===== src/rtl/multicycle_control.sv =====
// rtl/multicycle_control.sv - multi-cycle MIPS main control FSM with memory handshake and instret
//
// Sequences a shared datapath through fetch/decode/execute/memory/writeback
// for add, addi, lw, sw, bgtz and j.
// Optional feature macro: MC_ILLEGAL_TRAP_EN (unsupported instruction -> TRAP).
//
// Ports:
//   clk, rst            clock, synchronous active-high reset
//   opcode, funct       IR[31:26], IR[5:0]
//   mem_ready           memory completes the current request this cycle
//   alu_gtz             ALU flag: operand A > 0 (signed)
//   mem_req, mem_write  memory request / write qualifier
//   iord                address source (0 PC, 1 ALUOut)
//   ir_write, pc_write, pc_write_cond, pc_source
//   alu_src_a, alu_src_b, alu_ctrl
//   reg_dst, mem_to_reg, reg_write
//   instret             retired-instruction count
//   state               current state (debug)
//   illegal_op          TRAP indicator (only with MC_ILLEGAL_TRAP_EN)

module multicycle_control #(
  parameter int ALUCTRL_W = 3,
  parameter int CNT_W     = 32
) (
  input  logic                 clk,
  input  logic                 rst,
  input  logic [5:0]           opcode,
  input  logic [5:0]           funct,
  input  logic                 mem_ready,
  input  logic                 alu_gtz,
  output logic                 mem_req,
  output logic                 mem_write,
  output logic                 iord,
  output logic                 ir_write,
  output logic                 pc_write,
  output logic                 pc_write_cond,
  output logic [1:0]           pc_source,
  output logic                 alu_src_a,
  output logic [1:0]           alu_src_b,
  output logic [ALUCTRL_W-1:0] alu_ctrl,
  output logic                 reg_dst,
  output logic                 mem_to_reg,
  output logic                 reg_write,
  output logic [CNT_W-1:0]     instret,
`ifdef MC_ILLEGAL_TRAP_EN
  output logic                 illegal_op,
`endif
  output logic [3:0]           state
);

  typedef enum logic [3:0] {
    FETCH  = 4'd0,
    DECODE = 4'd1,
    MEMADR = 4'd2,
    MEMRD  = 4'd3,
    MEMWB  = 4'd4,
    MEMWR  = 4'd5,
    EXEC   = 4'd6,
    RWB    = 4'd7,
    ADDIEX = 4'd8,
    ADDIWB = 4'd9,
    BRANCH = 4'd10,
    JUMP   = 4'd11,
    TRAP   = 4'd12
  } state_t;

  localparam logic [5:0] OP_RTYPE = 6'h00;
  localparam logic [5:0] OP_ADDI  = 6'h08;
  localparam logic [5:0] OP_LW    = 6'h23;
  localparam logic [5:0] OP_SW    = 6'h2b;
  localparam logic [5:0] OP_BGTZ  = 6'h07;
  localparam logic [5:0] OP_J     = 6'h02;
  localparam logic [5:0] FN_ADD   = 6'h20;

  localparam logic [ALUCTRL_W-1:0] ALU_NOP = ALUCTRL_W'(0);
  localparam logic [ALUCTRL_W-1:0] ALU_ADD = ALUCTRL_W'(1);
  localparam logic [ALUCTRL_W-1:0] ALU_GTZ = ALUCTRL_W'(2);

  state_t            state_q, state_d;
  logic [CNT_W-1:0]  instret_q, instret_d;
  logic              retire;
  logic              illegal;

  // alu_gtz is consumed by the datapath's PC-write gating, not by this FSM.
  logic              unused_gtz;
  assign unused_gtz = alu_gtz;

  always_comb begin
    state_d       = state_q;
    retire        = 1'b0;
    illegal       = 1'b0;
    mem_req       = 1'b0;
    mem_write     = 1'b0;
    iord          = 1'b0;
    ir_write      = 1'b0;
    pc_write      = 1'b0;
    pc_write_cond = 1'b0;
    pc_source     = 2'b00;
    alu_src_a     = 1'b0;
    alu_src_b     = 2'b00;
    alu_ctrl      = ALU_NOP;
    reg_dst       = 1'b0;
    mem_to_reg    = 1'b0;
    reg_write     = 1'b0;

    case (state_q)
      FETCH: begin
        mem_req   = 1'b1;
        alu_src_b = 2'b01;
        alu_ctrl  = ALU_ADD;
        // IR and PC only update on the cycle the memory returns the word.
        ir_write  = mem_ready;
        pc_write  = mem_ready;
        if (mem_ready) state_d = DECODE;
      end
      DECODE: begin
        alu_src_b = 2'b11;
        alu_ctrl  = ALU_ADD;
        case (opcode)
          OP_LW, OP_SW: state_d = MEMADR;
          OP_ADDI:      state_d = ADDIEX;
          OP_BGTZ:      state_d = BRANCH;
          OP_J:         state_d = JUMP;
          OP_RTYPE:     state_d = (funct == FN_ADD) ? EXEC : FETCH;
          default:      state_d = FETCH;
        endcase
`ifdef MC_ILLEGAL_TRAP_EN
        if (state_d == FETCH) state_d = TRAP;
`endif
      end
      MEMADR: begin
        alu_src_a = 1'b1;
        alu_src_b = 2'b10;
        alu_ctrl  = ALU_ADD;
        // IR is stable, so opcode still selects between lw and sw here.
        state_d   = (opcode == OP_LW) ? MEMRD : MEMWR;
      end
      MEMRD: begin
        mem_req = 1'b1;
        iord    = 1'b1;
        if (mem_ready) state_d = MEMWB;
      end
      MEMWB: begin
        reg_write  = 1'b1;
        mem_to_reg = 1'b1;
        retire     = 1'b1;
        state_d    = FETCH;
      end
      MEMWR: begin
        mem_req   = 1'b1;
        mem_write = 1'b1;
        iord      = 1'b1;
        if (mem_ready) begin
          retire  = 1'b1;
          state_d = FETCH;
        end
      end
      EXEC: begin
        alu_src_a = 1'b1;
        alu_ctrl  = ALU_ADD;
        state_d   = RWB;
      end
      RWB: begin
        reg_write = 1'b1;
        reg_dst   = 1'b1;
        retire    = 1'b1;
        state_d   = FETCH;
      end
      ADDIEX: begin
        alu_src_a = 1'b1;
        alu_src_b = 2'b10;
        alu_ctrl  = ALU_ADD;
        state_d   = ADDIWB;
      end
      ADDIWB: begin
        reg_write = 1'b1;
        retire    = 1'b1;
        state_d   = FETCH;
      end
      BRANCH: begin
        alu_src_a     = 1'b1;
        alu_ctrl      = ALU_GTZ;
        pc_write_cond = 1'b1;
        pc_source     = 2'b01;
        retire        = 1'b1;
        state_d       = FETCH;
      end
      JUMP: begin
        pc_write  = 1'b1;
        pc_source = 2'b10;
        retire    = 1'b1;
        state_d   = FETCH;
      end
`ifdef MC_ILLEGAL_TRAP_EN
      TRAP: begin
        illegal = 1'b1;
        state_d = TRAP;
      end
`endif
      default: state_d = FETCH;
    endcase

    if (rst) begin
      illegal       = 1'b0;
      mem_req       = 1'b0;
      mem_write     = 1'b0;
      iord          = 1'b0;
      ir_write      = 1'b0;
      pc_write      = 1'b0;
      pc_write_cond = 1'b0;
      pc_source     = 2'b00;
      alu_src_a     = 1'b0;
      alu_src_b     = 2'b00;
      alu_ctrl      = ALU_NOP;
      reg_dst       = 1'b0;
      mem_to_reg    = 1'b0;
      reg_write     = 1'b0;
    end

    instret_d = retire ? instret_q + CNT_W'(1) : instret_q;
  end

  always_ff @(posedge clk) begin
    if (rst) begin
      state_q   <= FETCH;
      instret_q <= '0;
    end else begin
      state_q   <= state_d;
      instret_q <= instret_d;
    end
  end

  assign instret = instret_q;
  assign state   = state_q;

`ifdef MC_ILLEGAL_TRAP_EN
  assign illegal_op = illegal;
`else
  logic unused_illegal;
  assign unused_illegal = illegal;
`endif

endmodule


===== config.mk =====
export PLATFORM = asap7
export DESIGN_NAME = multicycle_control
export DESIGN_NICKNAME = d
export VERILOG_FILES = /design/src/rtl/multicycle_control.sv
export SDC_FILE = /design/constraint.sdc
export NUM_CORES = 1
export LEC_CHECK = 0
export BUFFER_PORTS_ARGS = -buffer_cell BUFx2_ASAP7_75t_R
export CORE_ASPECT_RATIO = 1.1
export CORE_MARGIN = 0.5
export CORE_UTILIZATION = 29
export CORNER = TC
export CTS_BUF_LIST = BUFx8_ASAP7_75t_R
export DETAILED_ROUTE_END_ITERATION = 7
export SLEW_MARGIN = 0
export SYNTH_ARGS = -nofsm -noshare
export SYNTH_HDL_FRONTEND = slang
export SYNTH_SLANG_ARGS = --single-unit

===== constraint.sdc =====
# times in ps, capacitances in fF
create_clock -name clk -period 340 [get_ports clk]
set_input_delay 68 -clock clk [delete_from_list [all_inputs] [get_ports clk]]
set_output_delay 68 -clock clk [all_outputs]
set_load 5 [all_outputs]

===== asap7_excerpts/config.mk =====
# Some lines of asap7/config.mk
# A value set with ?= is a default, which the design's own settings replace.
export DONT_USE_CELLS          = *x1p*_ASAP7* *xp*_ASAP7*
export DONT_USE_CELLS          += SDF* ICG*
export IO_PLACER_H             ?= M4
export IO_PLACER_V             ?= M5
export PLACE_DENSITY ?= 0.60
export MIN_ROUTING_LAYER       ?= M2
export MIN_CLK_ROUTING_LAYER   ?= M4
export MAX_ROUTING_LAYER       ?= M7

===== asap7_excerpts/tech.lef =====
# Some lines of asap7/lef/asap7_tech_1x_201209.lef
LAYER M2
  TYPE ROUTING ;
  DIRECTION HORIZONTAL ;
  WIDTH 0.018 ;
  PITCH 0.045 0.036 ;
END M2
LAYER M3
  TYPE ROUTING ;
  DIRECTION VERTICAL ;
  PITCH 0.036 ;
  WIDTH 0.018 ;
END M3
LAYER M4
  TYPE ROUTING ;
  DIRECTION HORIZONTAL ;
  PITCH 0.048 ;
  WIDTH 0.024 ;
END M4
LAYER M5
  TYPE ROUTING ;
  DIRECTION VERTICAL ;
  PITCH 0.048 ;
  WIDTH 0.024 ;
END M5
LAYER M6
  TYPE ROUTING ;
  DIRECTION HORIZONTAL ;
  PITCH 0.064 ;
  WIDTH 0.032 ;
END M6
LAYER M7
  TYPE ROUTING ;
  DIRECTION VERTICAL ;
  PITCH 0.064 ;
  WIDTH 0.032 ;
  TYPE ROUTING ;
  DIRECTION VERTICAL ;
END M7
# Some lines of asap7/lef/asap7sc7p5t_28_R_1x_220121a.lef
SITE asap7sc7p5t
  CLASS CORE ;
  SIZE 0.054 BY 0.270 ;
END asap7sc7p5t

===== asap7_excerpts/setRC.tcl =====
# Some lines of asap7/setRC.tcl
# Resistance in kohm and capacitance in fF, per um of wire. Final timing uses extracted values instead.
set_layer_rc -layer M2 -resistance 4.62311E-02 -capacitance 1.84542E-01
set_layer_rc -layer M3 -resistance 3.63251E-02 -capacitance 1.53955E-01
set_layer_rc -layer M4 -resistance 2.03083E-02 -capacitance 1.89434E-01
set_layer_rc -layer M5 -resistance 1.93005E-02 -capacitance 1.71593E-01
set_layer_rc -layer M6 -resistance 1.18619E-02 -capacitance 1.76146E-01
set_layer_rc -layer M7 -resistance 1.25311E-02 -capacitance 1.47030E-01
set_wire_rc -signal -resistance 3.23151E-02 -capacitance 1.73323E-01
set_wire_rc -clock -resistance 5.13971E-02 -capacitance 1.44549E-01

===== asap7_excerpts/cells.lib =====
/* Excerpt of the cell library that the flow read, with its values unchanged. It holds, for a
   selection of cell families, the type with the most total area after synthesis of the first run.
   Some cells of the worst setup path after layout of the first run are included. Some of that
   path's arcs have their delay table, with only the index points near the path's slews and loads.
   Where several tables fit an arc's edges, the slowest sets its delay; tables that set no delay on
   this path are left out. Units and nominal conditions, the same in each file, are given once.
   Everything else is left out. */
/* asap7/lib/NLDM/asap7sc7p5t_AO_RVT_TT_nldm_211120.lib.gz */
library (asap7sc7p5t_AO_RVT_TT_nldm_211120) {
  delay_model : table_lookup;
  capacitive_load_unit (1,ff);
  leakage_power_unit : "1pW";
  time_unit : "1ps";
  voltage_unit : "1V";
  nom_temperature : 25;
  nom_voltage : 0.7;
  operating_conditions (PVT_0P7V_25C) {
    process : 1;
    temperature : 25;
    voltage : 0.7;
  }
  lu_table_template (delay_template_7x7_x1) {
    variable_1 : input_net_transition;
    variable_2 : total_output_net_capacitance;
  }
  cell (AO21x2_ASAP7_75t_R) {
    area : 0.10206;
    pin (Y) {
      direction : output;
      function : "(A1 * A2) + (B)";
      timing () {
        related_pin : "B";
        timing_sense : positive_unate;
        timing_type : combinational;
        when : "(!A1 * A2)";
        cell_rise (delay_template_7x7_x1) {
          index_1 ("10, 20");
          index_2 ("1.44, 2.88, 5.76");
          values ( \
            "17.4474, 20.7418, 26.7015", \
            "20.6927, 23.9607, 29.9539" \
          );
        }
      }
    }
    pin (A1) {
      direction : input;
      capacitance : 0.556339;
    }
    pin (A2) {
      direction : input;
      capacitance : 0.5718;
    }
    pin (B) {
      direction : input;
      capacitance : 0.572446;
    }
  }
}
/* asap7/lib/NLDM/asap7sc7p5t_INVBUF_RVT_TT_nldm_220122.lib.gz */
library (asap7sc7p5t_INVBUF_RVT_TT_nldm_211120) {
  lu_table_template (delay_template_7x7_x1) {
    variable_1 : input_net_transition;
    variable_2 : total_output_net_capacitance;
  }
  cell (BUFx3_ASAP7_75t_R) {
    area : 0.08748;
    pin (Y) {
      direction : output;
      function : "A";
      timing () {
        related_pin : "A";
        timing_sense : positive_unate;
        timing_type : combinational;
        cell_rise (delay_template_7x7_x1) {
          index_1 ("5, 10, 20, 40");
          index_2 ("2.88, 5.76, 11.52");
          values ( \
            "17.743, 21.9643, 29.8402", \
            "19.5031, 23.7218, 31.6066", \
            "22.7706, 26.961, 34.7612", \
            "28.069, 32.3295, 40.228" \
          );
        }
      }
    }
    pin (A) {
      direction : input;
      capacitance : 0.62959;
    }
  }
  cell (INVx1_ASAP7_75t_R) {
    area : 0.04374;
    leakage_power () {
      value : 51.1588;
    }
    pin (Y) {
      direction : output;
      function : "!A";
    }
    pin (A) {
      direction : input;
      capacitance : 0.619928;
    }
  }
  cell (INVx2_ASAP7_75t_R) {
    area : 0.05832;
    pin (Y) {
      direction : output;
      function : "!A";
      timing () {
        related_pin : "A";
        timing_sense : negative_unate;
        timing_type : combinational;
        cell_rise (delay_template_7x7_x1) {
          index_1 ("5, 10, 20");
          index_2 ("1.44, 2.88");
          values ( \
            "6.49347, 9.41474", \
            "8.27935, 11.1874", \
            "11.0707, 14.8192" \
          );
        }
      }
    }
    pin (A) {
      direction : input;
      capacitance : 1.19281;
    }
  }
}
/* asap7/lib/NLDM/asap7sc7p5t_SEQ_RVT_TT_nldm_220123.lib */
library (asap7sc7p5t_SEQ_RVT_TT_nldm_220123) {
  lu_table_template (delay_template_7x7) {
    variable_1 : input_net_transition;
    variable_2 : total_output_net_capacitance;
  }
  cell (DFFHQNx1_ASAP7_75t_R) {
    area : 0.2916;
    leakage_power () {
      value : 229.737;
    }
    pin (QN) {
      direction : output;
      function : "IQN";
      timing () {
        related_pin : "CLK";
        timing_sense : non_unate;
        timing_type : rising_edge;
        cell_fall (delay_template_7x7) {
          index_1 ("5, 10, 20");
          index_2 ("1.44, 2.88");
          values ( \
            "50.6291, 58.9449", \
            "52.3665, 60.6831", \
            "55.6394, 63.9543" \
          );
        }
      }
    }
    pin (CLK) {
      direction : input;
      capacitance : 0.474736;
    }
    pin (D) {
      direction : input;
      capacitance : 0.558822;
    }
    ff (IQN,IQNN) {
      clocked_on : "CLK";
      next_state : "!D";
    }
  }
}
/* asap7/lib/NLDM/asap7sc7p5t_SIMPLE_RVT_TT_nldm_211120.lib.gz */
library (asap7sc7p5t_SIMPLE_RVT_TT_nldm_211120) {
  lu_table_template (delay_template_7x7_x1) {
    variable_1 : input_net_transition;
    variable_2 : total_output_net_capacitance;
  }
  cell (AND2x2_ASAP7_75t_R) {
    area : 0.08748;
    leakage_power () {
      value : 149.786;
    }
    pin (Y) {
      direction : output;
      function : "(A * B)";
    }
    pin (A) {
      direction : input;
      capacitance : 0.483326;
    }
    pin (B) {
      direction : input;
      capacitance : 0.526322;
    }
  }
  cell (AND3x1_ASAP7_75t_R) {
    area : 0.08748;
    pin (Y) {
      direction : output;
      function : "(A * B * C)";
      timing () {
        related_pin : "B";
        timing_sense : positive_unate;
        timing_type : combinational;
        cell_rise (delay_template_7x7_x1) {
          index_1 ("10, 20");
          index_2 ("0.72, 1.44");
          values ( \
            "24.1001, 27.8392", \
            "26.3619, 30.0796" \
          );
        }
      }
    }
    pin (A) {
      direction : input;
      capacitance : 0.589755;
    }
    pin (B) {
      direction : input;
      capacitance : 0.553015;
    }
    pin (C) {
      direction : input;
      capacitance : 0.55229;
    }
  }
  cell (OR3x1_ASAP7_75t_R) {
    area : 0.08748;
    leakage_power () {
      value : 98.7865;
    }
    pin (Y) {
      direction : output;
      function : "(A) + (B) + (C)";
    }
    pin (A) {
      direction : input;
      capacitance : 0.591509;
    }
    pin (B) {
      direction : input;
      capacitance : 0.553062;
    }
    pin (C) {
      direction : input;
      capacitance : 0.553348;
    }
  }
  cell (XNOR2x2_ASAP7_75t_R) {
    area : 0.16038;
    leakage_power () {
      value : 236.537;
    }
    pin (Y) {
      direction : output;
      function : "(A * B) + (!A * !B)";
    }
    pin (A) {
      direction : input;
      capacitance : 0.972655;
    }
    pin (B) {
      direction : input;
      capacitance : 0.940348;
    }
  }
}

## Word level (Yosys, flattened, before mapping)

Cells that the tools add are included.

| storage, ports and cells | value |
|---|---|
| logic and storage cells | 69 |
| output and inout port bits | 53 |
| register bits after elaboration | 36 |

| operators by class | value |
|---|---|
| $add $sub $neg | 1 |
| multiplexer cells | 35 |
| eq/ne operators | 20 |
| reduce and logical (&&, ||, !) cells | 11 |

Operators with widths:

| cell | number |
|---|---|
| $add A32 B1 Y32 const B | 1 |
| $pmux W4 S7 | 1 |
| $mux W1 | 20 |
| $pmux W4 S5 | 1 |
| $eq A6 B6 Y1 const B | 3 |
| $eq A4 B3 Y1 const B | 4 |
| $eq A4 B4 Y1 const B | 4 |
| $mux W4 | 3 |
| $reduce_or A5 Y1 | 2 |
| $mux W3 | 3 |
| $eq A4 B2 Y1 const B | 2 |
| $pmux W2 S2 | 2 |
| $eq A6 B2 Y1 const B | 1 |
| $eq A6 B3 Y1 const B | 1 |
| $eq A6 B4 Y1 const B | 1 |
| $logic_not A6 Y1 | 1 |
| $ne A2 B2 Y1 const B | 3 |
| $pmux W2 S3 | 1 |
| $reduce_or A2 Y1 | 3 |
| $reduce_or A3 Y1 | 2 |
| $eq A4 B1 Y1 const B | 1 |
| $logic_not A4 Y1 | 1 |
| $mux W2 | 2 |
| $pmux W1 S2 | 2 |
| other kinds (2) | 2 |

## Depth between registers and ports, before layout

Gate-level depths: netlist of the first run.

| logic depth | value |
|---|---|
| depth in word-level cells | 4 |
| gate-level depth with buffers | 8 |
| gate-level depth less buffers | 6 |

## Least setup slack after synthesis of the first run

OpenSTA, ideal clock, no wires.

| timing path | value |
|---|---|
| kind | reg2out |
| from | register state_q[1] (netlist: state[1]) |
| to | output pc_write |
| required time | 272.0 ps |
| slack | 29.2 ps |
| cell stages (with the launch flop) | 6 |
| buffers on the path | 2 |
| data arrival time | 242.8 ps |
| path through | DFFHQNx1 -> BUFx2 -> BUFx2 -> AND2x2 -> AND5x1 -> AO21x1 |

| on the way | value |
|---|---|
| longest elaborated chain between the ends | 3 |

RTL lines:

| what | RTL line | RTL |
|---|---|---|
| start: declaration | 79 | `state_t state_q, state_d;` |
| start signal: assignment | 228 | `state_q <= state_d;` |
| $eq A4 B4 Y1 / $logic_not A4 Y1 (equally long branches) | 106 | `case (state_q)` |
| $pmux W1 S2 * | 106 |  |
| $mux W1 * | 203 | `if (rst) begin` |
| end: declaration | 35 | `output logic pc_write,` |

Every way passes the cells marked *; elsewhere a longest branch is shown, timed or not.

## Final worst setup path of the first run

| timing path | value |
|---|---|
| from | register state_q[0] (netlist: state[0]) |
| to | output mem_req |

| on the way | value |
|---|---|
| longest elaborated chain between the ends | 4 |

RTL lines:

| what | RTL line | RTL |
|---|---|---|
| $eq A4 B3 Y1, or another cell as far along | 106 |  |
| $reduce_or A3 Y1 (no source line) * | n/a |  |
| $mux W1 * | 106 |  |
| $mux W1 * | 203 |  |
| end: declaration | 31 | `output logic mem_req,` |

Marked as above.

## The excerpt's cells in the synthesized netlist of the first run

Cells by type:

| cell | number | area of all instances (sq um) |
|---|---|---|
| DFFHQNx1 | 36 | 10.498 |
| XNOR2x2 | 17 | 2.726 |
| AND2x2 | 26 | 2.274 |
| OR3x1 | 26 | 2.274 |
| INVx1 | 44 | 1.925 |
| AND3x1 | 16 | 1.400 |
| BUFx3 | 2 | 0.175 |
| INVx2 | 3 | 0.175 |
| types not in the excerpt (27) | 120 | 12.568 |
| all cells | 290 | 34.015 |

## Worst setup path after layout of the first run, arc by arc

Loads are pin plus wire capacitance. Wire resistance can move a delay away from a plain table lookup.

| launch | value |
|---|---|
| kind | reg2out |
| clock arrival at the launching flip-flop | 47.5 ps |

Arcs:

| cell | timing arc | transitions | input wire delay (ps) | input slew (ps) | load capacitance (fF) | cell delay (ps) | arrival at the output (ps) |
|---|---|---|---|---|---|---|---|
| DFFHQNx1 | CLK -> QN | rise -> fall | 0.0 | 15.9 | 2.67 | 61.3 | 108.8 |
| BUFx6f | A -> Y | fall -> fall | 0.1 | 33.9 | 6.68 | 28.2 | 137.1 |
| INVx2 | A -> Y | fall -> rise | 0.5 | 13.5 | 1.26 | 8.8 | 146.4 |
| BUFx3 | A -> Y | rise -> rise | 0.1 | 9.3 | 3.80 | 20.4 | 166.9 |
| AND3x1 | B -> Y | rise -> rise | 0.5 | 15.9 | 0.64 | 25.0 | 192.4 |
| AO21x2 | B -> Y | rise -> rise | 0.0 | 12.1 | 2.60 | 20.7 | 213.1 |
| AND3x1 | C -> Y | rise -> rise | 0.2 | 17.1 | 0.69 | 25.4 | 238.6 |
| BUFx3 | A -> Y | rise -> rise | 0.1 | 13.6 | 5.14 | 23.8 | 262.4 |

| end of the path | value |
|---|---|
| data arrival time | 262.9 ps |
| required time | 272.0 ps |
| slack | 9.1 ps |

==> reports/results.ini, run 1 <==
[cts]
cts_sinks=36
cts_buffer_depth=2
cts_root_buf=BUFx8
numCtsBuffers=5
clk_latency_ps=48
cts_tree=done
clk_pin_slew_worst_paths_ps=16
ctsHtreeMaxLevel=2

[synthesis]
syn_nets=306
yosys_warnings=1
synthFlopType=DFFHQNx1
synthDistinctLibCells=35
synth_cells=290
ys_ff_latch=36
synthArstFlopShare=0
syn_area_per_cell_um2=0.1173
synth.cell_area_um2=34.02
ys_seq_area_frac=0.3086

[min_path]
min_to=instret[12]
hp-class=input port to flop
min_path_cells=3
worstHoldStart=rst

[power]
p_int_mw=0.2891
pwr-share-clk=0.210
swShare=0.3969
total_leakage_power_nw=42.35
p_switching_mw=0.1903
ir_drop_uv=3438
seq_power_share=0.300
power_density_nw_per_um2=11180
pwr-share-comb=0.490

[layout]
fillers=600
final_cells=449
final_cell_mix=65 x BUFx2, 44 x INVx1, 36 x DFFHQNx1
nets=382
final_common_cell=BUFx2
n_antenna_cell=0
syn_to_final_growth_pct=26.02
fin_area_um2=42.87
drive_gt1_frac=0.4278

[run]
cap_viol_max_count=0

[floorplanning]
io-pin-count=69
die_w_um=11.33
initial_core_util=0.2995
core_area_um2=113.6
rows=41
die_area_um2=140.0
die_y_um=12.36

[route]
vias_per_cell=6.080
via_count=2730
drtPass1Iterations=4
final_antenna_net_count=0
remaining_drc_errors=0
drt_wl_total_um=711
drt_iter0_drc=68
post_drt_wl_per_cell_um=1.584

[place]
placed_area_um2=41.42
io_buffers=66
dp_hpwl_um=550.9
placed_cells=438
routabilityCongestion=0.5096

[critical_path]
cpPeakStageDelay_ps=61
r2r_end=instret[19]
reg2reg_depth=6
cp_max_fo=7
critPathSlowestCell=DFFHQNx1
cp_cell_sequence=BUFx6f, INVx2, BUFx3, AND3x1, AO21x2, AND3x1, BUFx3
crit_arrival_ps=263
worst_setup_path_end_kind=output port
crit_type=flop to output port
rrSetupSlack_ps=29
required_ps=272
r2r-start=instret[9]
worst_setup_path_start_kind=flop

[timing]
finalMaxSlewViolations=0
period_minus_slack_ps=330.9
fmax_mhz=3022
tightest_slew_ps=76.41
hold_violations=0
fin_skew_ps=2.911
final.period_utilization=0.9732
setup_viol=0
relSlewSlack=0.7612

[grt]
grt_pass1_vias=2615
grt_pass1_wl_um=1148
overflow=0
grtUsageTotal=0.06265
grt_max_degree=31

[outcome]
status=complete, no violations

==> stage by stage <==
| stage | util | setup slack (ps) | TNS (ps) | hold slack, ps | power (mW) |
|---|---|---|---|---|---|
| 3_5_place_dp | 0.3647 | 29.14 | 0 | 56.71 | 0.3741 |
| 2_1_floorplan | - | 29.16 | 0 | 54.34 | 0.3231 |
| 5_1_grt | 0.3774 | -0.02001 | -0.02001 | 58.03 | 0.4962 |
| 4_1_cts | 0.3764 | 1.422 | 0 | 55.90 | 0.4781 |
| 6_report | 0.3774 | 9.116 | 0 | 55.66 | 0.4794 |
| 3_3_place_gp | 0.3647 | 30.43 | 0 | 56.21 | 0.3736 |
==> cell families after synthesis <==
group | Yosys count | share of synthesized area
AOI/OAI and AO/OA | 29 | 0.09816
DFF | 36 | 0.3086
other | 1 | 0.001286
xor gates and xnor gates | 23 | 0.1102
buffers and inverters | 64 | 0.09901
and+or+nand+nor | 137 | 0.3828
==> critical path: cells and delay by family (launching register included) <==
kind	cells	cell delay, ps
compound gates	1	21
buf+inv	4	81
flops	1	61
simple gates	2	50
==> Yosys cell counts, types with 6 or more instances <==
cell type	number	area (um^2)
NAND2x1	13	1.137
AND4x1	7	0.7144
OR2x2	6	0.5249
NOR2x1	6	0.5249
OR5x1	8	0.9331
OR3x1	26	2.274
DFFHQNx1	36	10.50
INVx1	44	1.925
OR4x1	19	1.939
AND3x1	16	1.400
AO21x1	11	0.9623
BUFx2	14	1.021
AND2x2	26	2.274
XNOR2x2	17	2.726
==> worst max path at each step <==
stage / from / end / slack [ps] / depth (start not counted)
2_1_floorplan: state[1] / pc_write / 29 / 5
3_3_place_gp: instret[9] / instret[19] / 30 / 6
3_5_place_dp: instret[9] / instret[19] / 29 / 6
4_1_cts: state[0] / mem_req / 1 / 7
5_1_grt: state[0] / mem_req / -0.02 / 7
6_report: state[0] / mem_req / 9 / 7
==> power by group through the flow <==
stage               sequential, mW  clock, mW  combinational (mW)
detailed placement           0.149          0               0.225
global placement             0.149          0               0.225
CTS                          0.144      0.102               0.232
finish                       0.144      0.101               0.235
global route                 0.144      0.106               0.246
floorplan                    0.151          0               0.173
==> final cells by class <==
| class | instances | area, um^2 | share of cell area |
|---|---|---|---|
| multi-input combinational | 189 | 20.12 | 0.4694 |
| tap | 82 | 2.391 | 0.05578 |
| inverter | 48 | 2.172 | 0.05068 |
| sequential | 36 | 10.50 | 0.2449 |
| clock inverter | 3 | 0.2187 | 0.005102 |
| timing repair buffer | 85 | 6.546 | 0.1527 |
| tie | 1 | 0.04374 | 0.001020 |
| clock buffer | 5 | 0.8748 | 0.02041 |
==> registers in the layout, summed over array words and instances, names as in the netlist <==
name     flops
instret     32
state        4
==> timing repair <==
item / CTS / global route
resized for setup: 2 / 3
hold buffers: 0 / 0
gates cloned: 0 / 1
setup buffers: 2 / 0
endpoints found under the setup margin: 2 / 2
==> routing by layer <==
layer,up-vias,share of wire,global-route usage,wire length [um]
M2,1423,0.40,0.1419,285
M5,0,0.034,0.01615,24
M1,1126,-,-,-
M4,35,0.082,0.02064,58
M6,0,0,0,0
M7,-,0,0,0
M3,146,0.48,0.1265,342
No activity file was read; power rests on OpenSTA's default activity.
==> run 2: changes to the inputs <==
--- a/config.mk
+++ b/config.mk
@@ -5,6 +5,7 @@
 export SDC_FILE = /design/constraint.sdc
 export NUM_CORES = 1
 export LEC_CHECK = 0
+export ABC_AREA = 1
 export BUFFER_PORTS_ARGS = -buffer_cell BUFx2_ASAP7_75t_R
 export CORE_ASPECT_RATIO = 1.1
 export CORE_MARGIN = 0.5
==> run 2 against run 1 <==
  * Clock-buffer cell count is the same
  * The flow now finishes with violations (setup timing)
  * Critical path type unchanged
  * Fmax down 6.9%
  * Clock skew is 0.89 ps higher
  * Largest power group unchanged
  * Sequential share of layout area shrank 5.6 points
  * Clock power is essentially flat
  * Global-route usage is 0.52 points higher
  * Highest routed layer unchanged
==> reports/results.ini, run 2 <==
[outcome]
status=complete, but fails checks
violations=setup timing

[synthesis]
netlist.area_leader.share=0.2294  ; -0.07917
synth.cell_area_um2=45.75  ; +35%
ys_seq_area_frac=0.2294  ; -0.07917
syn_area_per_cell_um2=0.1097  ; -6.5%
synthArstFlopShare=0  ; unchanged
yosys.area.top_type=DFFHQNx1
synth_commonest_cells=79 x NOR2x1, 65 x NAND2x1, 59 x INVx1
synth.area.top_cells=DFFHQNx1 23%, NOR2x1 15%, NAND2x1 12%
synthFlopType=DFFHQNx1
yosys_warnings=1  ; unchanged
synth_cells=417  ; +44%
yosysMostFrequentCell=NOR2x1
syn_nets=433  ; +42%
synthDistinctLibCells=29  ; -17%
ys_ff_latch=36  ; unchanged

[timing]
final.period_utilization=1.046  ; +0.07247
tightest_slew_ps=91.58  ; +15.18 ps
finalMaxSlewViolations=0  ; unchanged
hold_violations=0  ; unchanged
period_minus_slack_ps=355.5  ; +24.64 ps
finalSetupTns_ps=-19.48  ; -19.48 ps
post-route-worst-setup-slack_ps=-15.52  ; -24.64 ps
fin_skew_ps=3.799  ; +0.8881 ps
setup_viol=2  ; +2
rsz0062_at_grt=true
fmax_mhz=2813  ; -6.9%
relSlewSlack=0.7138  ; -0.04743

[place]
dp_hpwl_um=789.1  ; +43%
routabilityCongestion=0.5123  ; +0.53%
placed_cells=570  ; +30%
io_buffers=66  ; unchanged
placed_area_um2=52.33  ; +26%

[critical_path]
cp_max_fo=4  ; -3
crit_arrival_ps=288  ; +25 ps
rrSetupSlack_ps=14  ; -16 ps
crit_type=flop to output port
cp_common_cell=AND3x1
worst_setup_path_start_kind=flop
required_ps=272  ; about the same
cpPeakStageDelay_ps=77  ; +15 ps
critPathSlowestCell=DFFHQNx2
cp_cell_sequence=INVx6, NOR2x2, AND2x4, INVx2, AND3x1, AND3x1, NOR2x1, BUFx3
worst_setup_path_end_kind=output port

[floorplanning]
die_y_um=14.17  ; +15%
die_w_um=12.98  ; +15%
die_area_um2=183.9  ; +31%
io-pin-count=69  ; unchanged
initial_core_util=0.2958  ; -0.003672
rows=48  ; +17%
core_area_um2=154.7  ; +36%

[cts]
cts_tree=done
ctsHoldBuffers=0  ; unchanged
clk_pin_slew_worst_paths_ps=16  ; about the same
numCtsBuffers=5  ; unchanged
clk_latency_ps=49  ; about the same
cts_root_buf=BUFx8
cts_buffer_depth=2  ; unchanged
ctsHtreeMaxLevel=2  ; unchanged
cts_sinks=36  ; unchanged

[layout]
drive_gt1_frac=0.3106  ; -0.1172
nets=514  ; +35%
fillers=795  ; +33%
final_common_cell=NOR2x1
final_cell_mix=78 x NOR2x1, 60 x NAND2x1, 60 x BUFx2
syn_to_final_growth_pct=21.67
n_antenna_cell=0  ; unchanged
largest_register_ffs=32  ; unchanged
final_cells=595  ; +33%
fin_area_um2=55.67  ; +30%

[power]
swShare=0.3914  ; -0.005536
power_density_nw_per_um2=7967  ; -29%
seq_power_share=0.323  ; +0.023
ir_drop_uv=2110  ; -39%
pwr-share-comb=0.453  ; -0.037
finalPower_mw=0.4435  ; -7.5%
p_switching_mw=0.1736  ; -8.8%
total_leakage_power_nw=49.67  ; +17%
p_int_mw=0.2699  ; -6.6%
pwr-share-clk=0.224  ; +0.014

[route]
vias_per_cell=5.765  ; -5.2%
remaining_drc_errors=0  ; unchanged
post_drt_wl_per_cell_um=1.637  ; +3.4%
final_antenna_net_count=0  ; unchanged
drt_wl_total_um=974  ; +37%
via_count=3430  ; +26%
drt_iter0_drc=50  ; -26%
drtPass1Iterations=3  ; -1

[grt]
grt_max_degree=25  ; -19%
overflow=0  ; unchanged
grtUsageTotal=0.06789  ; +0.005245
grt_pass1_vias=3439  ; +32%
grt_pass1_wl_um=1582  ; +38%

[min_path]
hp-class=input port to flop

[run]
cap_viol_max_count=0  ; unchanged

run 2: cell types whose count changed after synthesis, moves of 8 or more:
cell	delta
NOR2x1	+73
INVx1	+15
OR3x1	-25
NAND2x1	+52
NOR2x2	+8
AND3x1	+11
OAI21x1	+22
OR4x1	-17
OR5x1	-8
XNOR2x2	-17
AND2x2	-10
AOI21x1	+23
NOR3x1	+14
run 2: power groups by stage:
stage | Combinational (mW) | Clock, mW | Sequential [mW]
6_report | 0.201 | 0.0992 | 0.143
3_5_place_dp | 0.166 | 0 | 0.147
5_1_grt | 0.210 | 0.105 | 0.144
2_1_floorplan | 0.146 | 0 | 0.142
4_1_cts | 0.189 | 0.101 | 0.143
3_3_place_gp | 0.165 | 0 | 0.147
run 2: path summary, 6_finish.rpt:
check | startpoint | end | cells past startpoint
max reg2reg | state[1] | instret[24] | 10
min | mem_ready | state[0] | 4
min reg2reg | instret[12] | instret[12] | 1
max | state[1] | alu_ctrl[0] | 8
run 2: area by class of cell:
| cell class | count | area (um^2) | area share |
|---|---|---|---|
| Clock buffer | 5 | 0.8748 | 0.01572 |
| Clock inverter | 3 | 0.1750 | 0.003143 |
| Inverter | 63 | 3.062 | 0.05500 |
| Multi-Input combinational cell | 296 | 30.46 | 0.5471 |
| Sequential cell | 36 | 10.53 | 0.1891 |
| Tap cell | 96 | 2.799 | 0.05029 |
| Tie cell | 1 | 0.04374 | 0.0007858 |
| Timing Repair Buffer | 95 | 7.727 | 0.1388 |
run 2: cells by family (layout without fill, tap and decap cells):
| logic type | after synthesis | in the layout | share of synthesized area |
|---|---|---|---|
| AND/OR/NAND/NOR | 223 | 223 | 0.4748 |
| buffers and inverters | 84 | 166 | 0.1144 |
| AO/OA/AOI/OAI | 72 | 72 | 0.1769 |
| flip-flops | 36 | 36 | 0.2294 |
| other | 1 | 1 | 0.0009560 |
| XOR/XNOR | 1 | 1 | 0.003505 |
run 2: stage by stage:
| step | hold slack, ps | utilization | setup slack [ps] |
|---|---|---|---|
| final | 55.69 | 0.3599 | -15.52 |
| after global routing | 59.56 | 0.3599 | -24.37 |
| after CTS | 56.51 | 0.3541 | -13.45 |
| after detailed placement | 63.90 | 0.3383 | 11.09 |
| after global placement | 63.48 | 0.3383 | 12.06 |
| after floorplan | 60.45 | - | 37.22 |
run 2: per-layer routing:
layer | global-route usage | routed length [um] | up-vias | part of all wire
M1 | - | - | 1456 | -
M4 | 0.02147 | 71 | 31 | 0.073
M5 | 0.01333 | 20 | 0 | 0.021
M6 | 0 | 0 | 0 | 0
M3 | 0.1456 | 500 | 147 | 0.51
M7 | 0 | 0 | - | 0
M2 | 0.1467 | 381 | 1796 | 0.39
run 2: critical path, delay by kind of cell, from the launching register on:
family                 cells  cell delay [ps]
DFF                        1               77
buffers and inverters      3               55
and+or+nand+nor            5              105
run 2: repair_timing:
| action | CTS | global route |
|---|---|---|
| resized for setup | 16 | 7 |
| setup buffers | 10 | 7 |
| endpoints found under the setup margin | 5 | 6 |
| pin swaps | 6 | 6 |
==> run 3: changes to the inputs <==
--- a/config.mk
+++ b/config.mk
@@ -12,7 +12,9 @@
 export CORE_UTILIZATION = 29
 export CORNER = TC
 export CTS_BUF_LIST = BUFx8_ASAP7_75t_R
+export CTS_CLUSTER_DIAMETER = 8
 export DETAILED_ROUTE_END_ITERATION = 7
+export PLACE_DENSITY = 0.46
 export SLEW_MARGIN = 0
 export SYNTH_ARGS = -nofsm -noshare
 export SYNTH_HDL_FRONTEND = slang
==> run 3 against run 2 <==
  * The flow still finishes with violations (setup timing)
  * Via count up 1.4%
  * Sequential power about the same
  * Global-route usage up 0.38 points
  * Wire length up 4.5%
  * Critical path depth down 1
  * Clock power up 9.9%
  * Fmax up 1.6%
  * Cell count up 0.34%
  * Core utilization up 0.33 points
  * Sequential cell count unchanged
  * Critical path type unchanged
==> reports/results.ini, run 3 (synthesized netlist as in run 2, its figures left out) <==
[floorplanning]
initial_core_util=0.2958  ; unchanged
core_area_um2=154.7  ; unchanged
die_area_um2=183.9  ; unchanged
die_y_um=14.17  ; unchanged
io-pin-count=69  ; unchanged
rows=48  ; unchanged
die_w_um=12.98  ; unchanged

[route]
vias_per_cell=5.827  ; +1.1%
drtPass1Iterations=2  ; -1
post_drt_wl_per_cell_um=1.705  ; +4.2%
remaining_drc_errors=0  ; unchanged
drt_iter0_drc=36  ; -28%
final_antenna_net_count=0  ; unchanged
drt_wl_total_um=1018  ; +4.5%
via_count=3479  ; +1.4%

[timing]
tightest_slew_ps=98.30  ; +6.720 ps
rsz0062_at_grt=true
fmax_mhz=2858  ; +1.6%
finalMaxSlewViolations=0  ; unchanged
final.period_utilization=1.029  ; -0.01644
relSlewSlack=0.6928  ; -0.02100
fin_skew_ps=2.821  ; -0.9778 ps
post-route-worst-setup-slack_ps=-9.935  ; +5.590 ps
setup_viol=1  ; -1
period_minus_slack_ps=349.9  ; -5.590 ps
timing.hold.ws_ps=60.42  ; +4.730 ps
hold_violations=0  ; unchanged

[layout]
final_cells=597  ; +0.34%
drive_gt1_frac=0.3154  ; +0.004748
nets=516  ; +0.39%
final_common_cell=NOR2x1
largest_register_ffs=32  ; unchanged
fin_util=0.3632  ; +0.003299
syn_to_final_growth_pct=22.79
n_antenna_cell=0  ; unchanged
final_cell_mix=78 x NOR2x1, 60 x NAND2x1, 60 x BUFx2

[grt]
grt_max_degree=25  ; unchanged
overflow=0  ; unchanged
grt_pass1_wl_um=1626  ; +2.8%
grt_pass1_vias=3444  ; +0.15%
grtUsageTotal=0.07169  ; +0.003798

[outcome]
violations=setup timing
status=complete, but fails checks

[power]
ir_drop_uv=1997  ; -5.3%
seq_power_share=0.308  ; -0.015
p_int_mw=0.2842  ; +5.3%
power_density_nw_per_um2=8208  ; +3.0%
p_switching_mw=0.1769  ; +1.9%
swShare=0.3837  ; -0.007699
pwr-share-comb=0.456  ; +0.003
finalPower_mw=0.4611  ; +4.0%
total_leakage_power_nw=50.75  ; +2.2%
pwr-share-clk=0.237  ; +0.013

[critical_path]
cp_max_fo=4  ; unchanged
worst_setup_path_start_kind=flop
r2r-start=state[1]
required_ps=272  ; about the same
rrSetupSlack_ps=19  ; +5 ps
crit_arrival_ps=282  ; -6 ps
r2r_end=instret[24]
crit_type=flop to output port
worst_setup_path_end_kind=output port
reg2reg_depth=10  ; unchanged

[cts]
clk_pin_slew_worst_paths_ps=16  ; about the same
numCtsBuffers=5  ; unchanged
ctsHtreeMaxLevel=2  ; unchanged
clk_latency_ps=49  ; about the same
ctsHoldBuffers=0  ; unchanged
cts_root_buf=BUFx8
cts_tree=done
cts_sinks=36  ; unchanged
cts_buffer_depth=2  ; unchanged

[min_path]
min_path_cells=4  ; unchanged
worstHoldStart=mem_ready
min_to=state[0]
hp-class=input port to flop

[place]
placed_cells=575  ; +0.88%
dp_hpwl_um=825.4  ; +4.6%
dpl_worst_slack_ps=17.05  ; +5.958 ps
routabilityCongestion=0.5114  ; -0.18%
io_buffers=66  ; unchanged

[run]
cap_viol_max_count=0  ; unchanged

run 3: cell count changes in the layout (fill, tap and decap cells not counted), sizes merged:
cell,before,now
BUF,100,103
INV,66,65
run 3: area by class of cell:
class                   count  area, um^2
repair buffers             97       8.048
clock inverters             2      0.1166
fillers                   846       98.49
well taps                  96       2.799
inverters                  63       3.076
tie cells                   1     0.04374
multi-input cells         296       30.52
flip-flops and latches     36       10.53
clock buffers               6       1.050
run 3: how the worst max path moves through the flow:
stage | to | from | cells past startpoint | slack [ps]
2_1_floorplan | alu_ctrl[1] | rst | 5 | 37
3_3_place_gp | alu_ctrl[0] | state[1] | 8 | 19
3_5_place_dp | instret[14] | state[1] | 9 | 17
4_1_cts | alu_ctrl[0] | state[1] | 8 | -11
5_1_grt | alu_ctrl[0] | state[2] | 7 | -22
6_report | alu_ctrl[0] | state[2] | 7 | -10
run 3: per-layer routing:
layer  GRT usage  wire length (um)
M7             0                 0
M6             0                 0
M5       0.01977                32
M4       0.02347                57
M3        0.1534               521
M2        0.1496               406
run 3: power by group through the flow:
stage	Combinational (mW)	Sequential, mW	Clock (mW)
2_1_floorplan	0.146	0.142	0
3_3_place_gp	0.170	0.145	0
3_5_place_dp	0.171	0.145	0
4_1_cts	0.199	0.142	0.112
5_1_grt	0.220	0.142	0.117
6_report	0.210	0.142	0.109
run 3: worst max-delay path: stages, from the launching register on:
cell and delay (ps):
DFFHQNx2 77, AND2x4 30, AND2x4 21, INVx3 7, AND3x1 26, AND3x1 29
NOR2x1 11, BUFx3 29
run 3: stage by stage:
stage / setup TNS, ps / area [um^2]
floorplan: 0 / 45.75
global placement: 0 / 52.77
detailed placement: 0 / 52.77
CTS: -18.48 / 55.58
global route: -31.97 / 56.18
finish: -9.935 / 56.18
run 3: repair_timing:
action | 4_1_cts | 5_1_grt
pin swaps | 7 | 7
endpoints found under the setup margin | 8 | 6
setup buffers | 11 | 4
gates resized for setup | 20 | 10
